<file path="src/rtl/alu_seq_pkg.sv">
// Shared constants for the ALU sequencer: opcodes, unary selects, instruction field
// positions, register file geometry and the control FSM state encoding.
package alu_seq_pkg;

  localparam int DATA_W   = 8;
  localparam int NUM_REGS = 4;

  localparam logic [1:0] OP_ADD   = 2'b00;
  localparam logic [1:0] OP_UNARY = 2'b01;
  localparam logic [1:0] OP_BEQZ  = 2'b10;
  localparam logic [1:0] OP_HALT  = 2'b11;

  localparam logic [1:0] UN_PASS = 2'b00;
  localparam logic [1:0] UN_INC  = 2'b01;
  localparam logic [1:0] UN_SUB2 = 2'b10;
  localparam logic [1:0] UN_DEC  = 2'b11;

  localparam int OP_HI = 7;
  localparam int OP_LO = 6;
  localparam int RS_HI = 5;
  localparam int RS_LO = 4;
  localparam int RT_HI = 3;
  localparam int RT_LO = 2;
  localparam int FN_HI = 1;
  localparam int FN_LO = 0;

  typedef enum logic [1:0] {IDLE, FETCH, DECODE, EXEC} state_t;

endpackage

</file>
<file path="src/rtl/alu_seq_regfile.sv">
// 4x8 register file: combinational RS/RT/debug reads, one synchronous write port,
// synchronous clear on rst.
module alu_seq_regfile
  import alu_seq_pkg::*;
(
  input  logic              clk,
  input  logic              rst,
  input  logic [1:0]        rs_addr,
  input  logic [1:0]        rt_addr,
  input  logic [1:0]        dbg_sel,
  input  logic              wr_en,
  input  logic [1:0]        wr_addr,
  input  logic [DATA_W-1:0] wr_data,
  output logic [DATA_W-1:0] rs_data,
  output logic [DATA_W-1:0] rt_data,
  output logic [DATA_W-1:0] dbg_data
);

  logic [NUM_REGS-1:0][DATA_W-1:0] regs;

  generate
    for (genvar gi = 0; gi < NUM_REGS; gi++) begin : g_reg
      logic [DATA_W-1:0] data_reg;
      always_ff @(posedge clk) begin
        if (rst) begin
          data_reg <= '0;
        end else if (wr_en && wr_addr == 2'(gi)) begin
          data_reg <= wr_data;
        end
      end
      assign regs[gi] = data_reg;
    end
  endgenerate

  assign rs_data  = regs[rs_addr];
  assign rt_data  = regs[rt_addr];
  assign dbg_data = regs[dbg_sel];

endmodule

</file>
<file path="src/rtl/alu_sequencer.sv">
// alu_sequencer: FETCH/DECODE/EXEC control unit driving a shared 8-bit ALU and a 4x8
// register file. Define ALU_SEQ_WATCHDOG_EN to compile in the MAX_STEPS run watchdog.
module alu_sequencer
  import alu_seq_pkg::*;
#(
  parameter int MAX_STEPS = 255
) (
  input  logic       clk,
  input  logic       rst,
  input  logic       start,
  output logic       busy,
  output logic       done,
  output logic       err,
  output logic [7:0] imem_addr,
  input  logic [7:0] imem_data,
  output logic       alu_src,
  output logic [7:0] alu_in1,
  output logic [7:0] alu_in2,
  output logic [1:0] alu_in3,
  input  logic [7:0] alu_out,
  input  logic [1:0] dbg_sel,
  output logic [7:0] dbg_data
);

  state_t     state_reg, state_next;
  logic [7:0] pc_reg, pc_next;
  logic [7:0] ir_reg, ir_next;
  logic       busy_reg, busy_next;
  logic       done_reg, done_next;
  logic       err_reg, err_next;

  logic [1:0] op, rs, rt, fn;
  logic [7:0] rs_data, rt_data;
  logic [7:0] br_target;
  logic       exec, wr_en, abort;

  assign op        = ir_reg[OP_HI:OP_LO];
  assign rs        = ir_reg[RS_HI:RS_LO];
  assign rt        = ir_reg[RT_HI:RT_LO];
  assign fn        = ir_reg[FN_HI:FN_LO];
  assign exec      = (state_reg == EXEC);
  assign wr_en     = exec && (op == OP_ADD || op == OP_UNARY);
  // {RT,FN} doubles as a signed 4-bit branch offset relative to PC+1.
  assign br_target = pc_reg + 8'd1 + {{4{rt[1]}}, rt, fn};

  alu_seq_regfile u_regfile (
    .clk      (clk),
    .rst      (rst),
    .rs_addr  (rs),
    .rt_addr  (rt),
    .dbg_sel  (dbg_sel),
    .wr_en    (wr_en),
    .wr_addr  (rt),
    .wr_data  (alu_out),
    .rs_data  (rs_data),
    .rt_data  (rt_data),
    .dbg_data (dbg_data)
  );

  always_comb begin
    alu_src = 1'b0;
    alu_in1 = '0;
    alu_in2 = '0;
    alu_in3 = UN_PASS;
    if (wr_en) begin
      alu_in1 = rs_data;
      alu_in2 = rt_data;
      if (op == OP_UNARY) begin
        alu_src = 1'b1;
        alu_in3 = fn;
      end
    end
  end

`ifdef ALU_SEQ_WATCHDOG_EN
  logic [7:0] step_reg;

  always_ff @(posedge clk) begin
    if (rst) begin
      step_reg <= '0;
    end else if (state_reg == IDLE && start) begin
      step_reg <= '0;
    end else if (exec) begin
      step_reg <= step_reg + 8'd1;
    end
  end

  // Fires on the EXEC that brings the count to MAX_STEPS; that instruction still writes back.
  assign abort = exec && (op != OP_HALT) && ((step_reg + 8'd1) == MAX_STEPS[7:0]);
`else
  logic unused_max_steps;
  assign unused_max_steps = ^MAX_STEPS;
  assign abort            = 1'b0;
`endif

  always_comb begin
    state_next = state_reg;
    pc_next    = pc_reg;
    ir_next    = ir_reg;
    busy_next  = busy_reg;
    done_next  = 1'b0;
    err_next   = 1'b0;
    case (state_reg)
      IDLE: begin
        if (start) begin
          state_next = FETCH;
          pc_next    = '0;
          busy_next  = 1'b1;
        end
      end
      FETCH:  state_next = DECODE;
      DECODE: begin
        ir_next    = imem_data;
        state_next = EXEC;
      end
      EXEC: begin
        state_next = FETCH;
        pc_next    = pc_reg + 8'd1;
        if (op == OP_BEQZ && rs_data == 8'd0) begin
          pc_next = br_target;
        end
        if (op == OP_HALT) begin
          state_next = IDLE;
          pc_next    = pc_reg;
          busy_next  = 1'b0;
          done_next  = 1'b1;
        end else if (abort) begin
          state_next = IDLE;
          busy_next  = 1'b0;
          done_next  = 1'b1;
          err_next   = 1'b1;
        end
      end
      default: state_next = IDLE;
    endcase
  end

  always_ff @(posedge clk) begin
    if (rst) begin
      state_reg <= IDLE;
      pc_reg    <= '0;
      ir_reg    <= '0;
      busy_reg  <= 1'b0;
      done_reg  <= 1'b0;
      err_reg   <= 1'b0;
    end else begin
      state_reg <= state_next;
      pc_reg    <= pc_next;
      ir_reg    <= ir_next;
      busy_reg  <= busy_next;
      done_reg  <= done_next;
      err_reg   <= err_next;
    end
  end

  assign busy      = busy_reg;
  assign done      = done_reg;
  assign err       = err_reg;
  assign imem_addr = pc_reg;

endmodule

</file>
<file path="config.mk">
export PLATFORM = asap7
export DESIGN_NAME = alu_sequencer
export DESIGN_NICKNAME = d
export VERILOG_FILES = /design/src/rtl/alu_seq_pkg.sv /design/src/rtl/alu_seq_regfile.sv /design/src/rtl/alu_sequencer.sv
export SDC_FILE = /design/constraint.sdc
export NUM_CORES = 1
export LEC_CHECK = 0
export BUFFER_PORTS_ARGS = -buffer_cell BUFx2_ASAP7_75t_R
export CAP_MARGIN = 15
export CORE_ASPECT_RATIO = 0.8
export CORE_MARGIN = 1
export CORE_UTILIZATION = 55
export CORNER = BC
export CTS_CLUSTER_DIAMETER = 20
export DETAILED_ROUTE_END_ITERATION = 10
export PLACE_DENSITY = 0.78
export RECOVER_POWER = 25
export REMOVE_ABC_BUFFERS = 1
export SLEW_MARGIN = 20
export SYNTH_ARGS = -nofsm -noshare
export SYNTH_HDL_FRONTEND = slang
export SYNTH_HIERARCHICAL = 1
export SYNTH_MINIMUM_KEEP_SIZE = 0
export SYNTH_SLANG_ARGS = --single-unit
</file>
<file path="constraint.sdc">
# times in ps, capacitances in fF
create_clock -name clk -period 540 [get_ports clk]
set_input_delay 27 -clock clk [delete_from_list [all_inputs] [get_ports clk]]
set_output_delay 27 -clock clk [all_outputs]
set_load 2 [all_outputs]
</file>
==> qor.csv, run 1 <==
stage,metric,value,unit
timing,fin_crit,342,ps
cells_and_area,final_cell_mix,"67 x AO21x1, 62 x BUFx2, 59 x OA211x2",
route,wl_m4,164,um
pwr,p_leak,41.0,nW
route,viasPerCell,7.77,
setup_path,critical_path_class,register to register,
global_routing,grt.overflow.total,0,
setup_path,worstReg2RegStart,ir_reg[5],
cells_and_area,antennaDiodeCount,0,
placement,gp_congestion,0.558,
route,highest_layer,M5,
timing,fin_hold_ws,1.21,ps
hold_path,hold_class,input pin to register,
cts,cts-root-buf,BUFx4,
cells_and_area,largest_reg_flops,32,
cts,cts.sinks,52,
yosys,synth_area,54.3,um^2
timing,slew_headroom,0.368,
cells_and_area,fill_cells,554,
hold_path,min_to,ir_reg[5],
cts,h-tree-depth,2,
floorplan,pin_count,59,
route,dr.pass1.iters,4,
yosys,ys_seq_elements,52,
route,drt-wirelength-per-cell,2.11,um
cts,cts_tree,built,
floorplan,design.core.area,95.6,um^2
placement,dp_hpwl,827,um
global_routing,grt_usage,0.102,
status,status,"finished, final reports clean",
route,num_vias,4430,
route,drc,0,
cts,path_clk_slew,23,ps
cells_and_area,area_growth,8.70,%
setup_path,cp.arrival,380,ps
route,drtIter0Drc,141,
placement,portBuffers,57,
run,cap_violations,0,
timing,finClkSkew,3.06,ps
hold_path,holdPathStages,2,
global_routing,grt_pass1_wl,1900,um
hold_path,hp-start,imem_data[5],
cells_and_area,stdcell_count,570,
floorplan,die_area,143,um^2
floorplan,rows,32,
cts,clk_path_buf_depth,2,
pwr,ir_drop,0.00323,V
timing,fmax,2920,MHz
floorplan,fp.dieW,13.1,um
timing,hold_viol,0,
cts,numCtsBuffers,5,
route,wl_m3,556,um
setup_path,cp-start-kind,register,
floorplan,chipHeight,10.9,um
setup_path,worstSetupEndpointType,register,
timing,worst_pin_slew,202,ps
yosys,synth.avg_cell_area,0.116,um^2
global_routing,grt_pass1_vias,3880,
yosys,synthArstFlopShare,0,
global_routing,grt_max_degree,45,
timing,finalCritPeriodShare,0.634,
placement,placed_cells,557,
yosys,synth_flop_cell,DFFHQNx1,
timing,drv_slew,0,
setup_path,reg2reg_depth,10,
yosys,ys_types,42,
floorplan,start_util,0.568,
setup_path,r2r-end,imem_addr[3],
setup_path,worstPathRequired,578,ps
pwr,total_power,0.368,mW
setup_path,crit_fanout,33,
setup_path,r2r_setup_slack,198,ps
cells_and_area,final_core_util,0.617,
timing,rsz0062_at_grt,no,
yosys,yosys_warnings,33,
timing,finalSetupViolations,0,
route,routed_wirelength,1200,um
cells_and_area,fin_nets,528,
route,ant_nets,0,
yosys,yosysSeqAreaShare,0.279,
cells_and_area,final_common_cell,AO21x1,
cells_and_area,drive_gt1_frac,0.340,
route,wl_m2,449,um
yosys,synth_cells,470,
pwr,cellPowerDensity,6230,mW/mm^2
timing,fin_setup_tns,0,ps
cts,clock_latency,44,ps
## synthesized netlist by cell type, types with 2 or more instances
| cell | number | area share |
|---|---|---|
| DFFHQNx1 | 52 | 0.28 |
| OR4x1 | 12 | 0.023 |
| OR2x2 | 4 | 0.0064 |
| INVx1 | 54 | 0.044 |
| FAx1 | 2 | 0.0075 |
| BUFx3 | 11 | 0.018 |
| OA31x2 | 2 | 0.0081 |
| OA211x2 | 59 | 0.13 |
| AND5x1 | 8 | 0.017 |
| AO21x2 | 2 | 0.0038 |
| OA21x2 | 9 | 0.017 |
| OAI21x1 | 2 | 0.0043 |
| XNOR2x2 | 7 | 0.021 |
| OR3x1 | 17 | 0.027 |
| XNOR2x1 | 4 | 0.013 |
| AOI21x1 | 3 | 0.0064 |
| OAI22x1 | 2 | 0.0054 |
| AND2x2 | 5 | 0.0081 |
| NOR2x1 | 39 | 0.063 |
| AND3x1 | 23 | 0.037 |
| NAND2x1 | 43 | 0.069 |
| INVx4 | 2 | 0.0032 |
| AO21x1 | 67 | 0.11 |
| BUFx6f | 7 | 0.019 |
| BUFx2 | 17 | 0.023 |
## kinds of logic (layout without fill, tap and decap cells)
group | Yosys count | count (layout) | synth area share
buf+inv | 93 | 129 | 0.109
compound gates | 150 | 150 | 0.290
flops | 52 | 52 | 0.279
other cells | 1 | 1 | 0.000806
xor+xnor | 12 | 12 | 0.0365
fa+ha+maj | 3 | 3 | 0.00994
simple gates | 159 | 159 | 0.274
## repair_timing
action,CTS,global route
hold buffers,0,5
hold endpoints to repair,0,5
gates resized for setup,0,0
setup buffers,0,0
## per-layer routing
metal,vias to the layer above,global-route usage
M1,1695,-
M2,2323,0.262
M3,364,0.191
M4,48,0.0289
M5,0,0.0168
M6,0,0
M7,-,0
## report_power, final
part	internal [mW]	switching [mW]	leakage, nW
logic	0.0359	0.0462	31.1
clock network	0.0759	0.0510	1.38
registers	0.152	0.00720	8.55
total	0.264	0.104	41.0
## worst max-delay path, cell delays in order (launching register included)
cell and delay (ps):
DFFHQNx1 38, INVx1 72, OA211x2 53, AO21x1 19, OR4x1 23, OR3x1 25, OR2x4 28, AO21x1 18
XNOR2x2 19, OAI22x1 10, AND2x2 18
## area by class of cell
cell class | instances | area (um^2) | area share
Multi-Input combinational cell | 324 | 33.2 | 0.562
Sequential cell | 52 | 15.2 | 0.257
Tap cell | 64 | 1.87 | 0.0316
Clock buffer | 8 | 1.50 | 0.0254
Timing Repair Buffer | 64 | 4.69 | 0.0795
Tie cell | 1 | 0.0437 | 0.000741
Inverter | 57 | 2.60 | 0.0440
## per-stage QoR
step                setup slack [ps]  cell area (um^2)
finish                           198              59.0
global route                     189              59.0
CTS                              201              58.7
detailed placement               199              57.2
global placement                 202              57.2
floorplan                        219              51.0
## how the worst max path moves through the flow
stage / startpoint / to / slack, ps / cells after the start
after floorplan: ir_reg[5] / imem_addr[3] / 219 / 10
after global routing: ir_reg[5] / imem_addr[3] / 189 / 10
after global placement: ir_reg[5] / imem_addr[3] / 202 / 10
after detailed placement: ir_reg[5] / imem_addr[3] / 199 / 10
final: ir_reg[5] / imem_addr[3] / 198 / 10
after CTS: ir_reg[5] / imem_addr[3] / 201 / 10
Note: power is estimated with default switching activity, not from simulation.
==> run 2: changes to the inputs <==
--- a/config.mk
+++ b/config.mk
@@ -9,11 +9,11 @@
 export CAP_MARGIN = 15
 export CORE_ASPECT_RATIO = 0.8
 export CORE_MARGIN = 1
-export CORE_UTILIZATION = 55
+export CORE_UTILIZATION = 53
 export CORNER = BC
 export CTS_CLUSTER_DIAMETER = 20
 export DETAILED_ROUTE_END_ITERATION = 10
-export PLACE_DENSITY = 0.78
+export PLACE_DENSITY = 0.79
 export RECOVER_POWER = 25
 export REMOVE_ABC_BUFFERS = 1
 export SLEW_MARGIN = 20
==> constraint.sdc (replaced) <==
# times in ps, capacitances in fF
create_clock -name clk -period 280 [get_ports clk]
set_input_delay 14 -clock clk [delete_from_list [all_inputs] [get_ports clk]]
set_output_delay 14 -clock clk [all_outputs]
set_load 2 [all_outputs]
==> run 2 against run 1 <==
Sequential share of layout area is 0.61 points lower. Clock skew is 0.14 ps lower. First-iteration DRC count is 3.5% lower. Hold slack better by 0.66 ps. Critical path depth is 4 lower. Sequential cell count stayed put. Clock power is 17% higher. Critical path type is now register to output port. Largest power group unchanged.
==> qor.csv, run 2 (synthesized netlist as in run 1, its figures left out) <==
stage,metric,value,unit,change
status,status,"finished, final reports clean",,unchanged
global_routing,grt.overflow.total,0,,unchanged
cells_and_area,fin_nets,554,,was 528
cts,post-cts-setup-buffers,0,,unchanged
floorplan,die_area,147,um^2,was 143 um^2
pwr,p_leak,42.0,nW,was 41.0 nW
floorplan,start_util,0.540,,was 0.568
timing,finClkSkew,2.92,ps,was 3.06 ps
placement,dp_hpwl,871,um,was 827 um
cells_and_area,drive_gt1_frac,0.372,,was 0.340
cts,clk_path_buf_depth,2,,unchanged
route,num_vias,4430,,unchanged
hold_path,hold_class,input pin to register,,unchanged
setup_path,critical_path_class,register to output port,,was register to register
route,dr.pass1.iters,4,,unchanged
timing,hold_viol,0,,unchanged
pwr,cellPowerDensity,10300,mW/mm^2,was 6230 mW/mm^2
setup_path,worstPathRequired,266,ps,was 578 ps
run,cap_violations,0,,unchanged
setup_path,cp-start-kind,register,,unchanged
cts,h-tree-depth,2,,unchanged
setup_path,cp.arrival,261,ps,was 380 ps
timing,slew_headroom,0.669,,was 0.368
timing,finalSetupViolations,0,,unchanged
global_routing,grt_max_degree,33,,was 45
cells_and_area,fin_area,60.5,um^2,was 59.0 um^2
cells_and_area,final_cell_mix,"83 x BUFx2, 67 x AO21x1, 59 x OA211x2",,"was 67 x AO21x1, 62 x BUFx2, 59 x OA211x2"
cts,numCtsBuffers,5,,unchanged
floorplan,fp.dieW,13.3,um,was 13.1 um
global_routing,grt_pass1_wl,1910,um,was 1900 um
placement,portBuffers,57,,unchanged
route,drc,0,,unchanged
pwr,ir_drop,0.00407,V,was 0.00323 V
global_routing,grt_usage,0.0992,,was 0.102
cts,ctsResizeCount,0,,unchanged
floorplan,chipHeight,11.1,um,was 10.9 um
floorplan,pin_count,59,,unchanged
cells_and_area,antennaDiodeCount,0,,unchanged
placement,gp_congestion,0.574,,was 0.558
route,ant_nets,0,,unchanged
floorplan,design.core.area,101,um^2,was 95.6 um^2
route,drt-wirelength-per-cell,2.04,um,was 2.11 um
cells_and_area,area_growth,11.4,%,was 8.70%
route,viasPerCell,7.41,,was 7.77
floorplan,rows,33,,was 32
cells_and_area,seq_area,15.2,um^2,unchanged
cells_and_area,final_common_cell,BUFx2,,was AO21x1
placement,dp_worst_setup_slack,4.87,ps,was 199 ps
cts,clock_latency,44,ps,about the same
cts,cts-root-buf,BUFx4,,unchanged
cts,path_clk_slew,21,ps,was 23 ps
cells_and_area,largest_reg_flops,32,,unchanged
cells_and_area,final_core_util,0.601,,was 0.617
timing,fin_setup_tns,0,ps,unchanged
cts,cts_tree,built,,unchanged
timing,rsz0062_at_grt,no,,unchanged
timing,worst_pin_slew,106,ps,was 202 ps
global_routing,grt_pass1_vias,3959,,was 3880
placement,placed_cells,569,,was 557
cts,cts.sinks,52,,unchanged
setup_path,crit_fanout,11,,was 33
cells_and_area,multi_input_area,33.2,um^2,unchanged
timing,fmax,3640,MHz,
timing,fin_crit,275,ps,
timing,finalCritPeriodShare,0.982,,
setup_path,worstSetupEndpointType,output port,,was register
placement,placed_area,58.2,um^2,was 57.2 um^2
timing,drv_slew,0,,unchanged
cells_and_area,stdcell_count,598,,was 570
route,drtIter0Drc,136,,was 141
route,routed_wirelength,1220,um,was 1200 um
timing,fin_ws,4.92,ps,was 198 ps
cells_and_area,fill_cells,544,,was 554
run 2: repair_timing:
item	in CTS	in global routing
hold endpoints to repair	26	3
hold buffers	18	3
setup endpoints to repair	0	0
run 2: cell type report:
type | count | share of cell area
Tap cell | 66 | 0.0318
Multi-Input combinational cell | 324 | 0.548
Inverter | 57 | 0.0429
Timing Repair Buffer | 90 | 0.113
Clock buffer | 8 | 0.0128
Sequential cell | 52 | 0.251
Tie cell | 1 | 0.000723
run 2: power by group:
part	internal, mW	switching, mW
registers	0.292	0.00916
logic	0.0763	0.0958
clock network	0.0609	0.0878
total	0.430	0.193
run 2: worst paths after layout:
| path | from | to | slack, ps | depth (start not counted) |
|---|---|---|---|---|
| max | ir_reg[2] | alu_in2[5] | 5 | 6 |
| min | imem_data[3] | ir_reg[3] | 2 | 3 |
| max reg2reg | ir_reg[5] | imem_addr[0] | 7 | 12 |
| min reg2reg | busy | busy | 47 | 2 |
run 2: per-layer routing:
layer	track usage	part of all wire	routed length, um
M2	0.245	0.37	456
M3	0.192	0.47	573
M4	0.0218	0.12	144
M5	0.0244	0.035	43
M6	0	0	0
M7	0	0	0
run 2: stage by stage:
step	power [mW]	hold WS [ps]
6_report	0.622	1.87
5_1_grt	0.637	0.654
4_1_cts	0.621	0.233
3_5_place_dp	0.477	36.6
3_3_place_gp	0.475	36.5
2_1_floorplan	0.439	8.73
run 2: critical path: stages, from the launching register on:
cell      delay, ps
DFFHQNx1         49
INVx1            42
INVx1            38
OA211x2          41
AO21x1           17
AND3x1           13
BUFx2            15
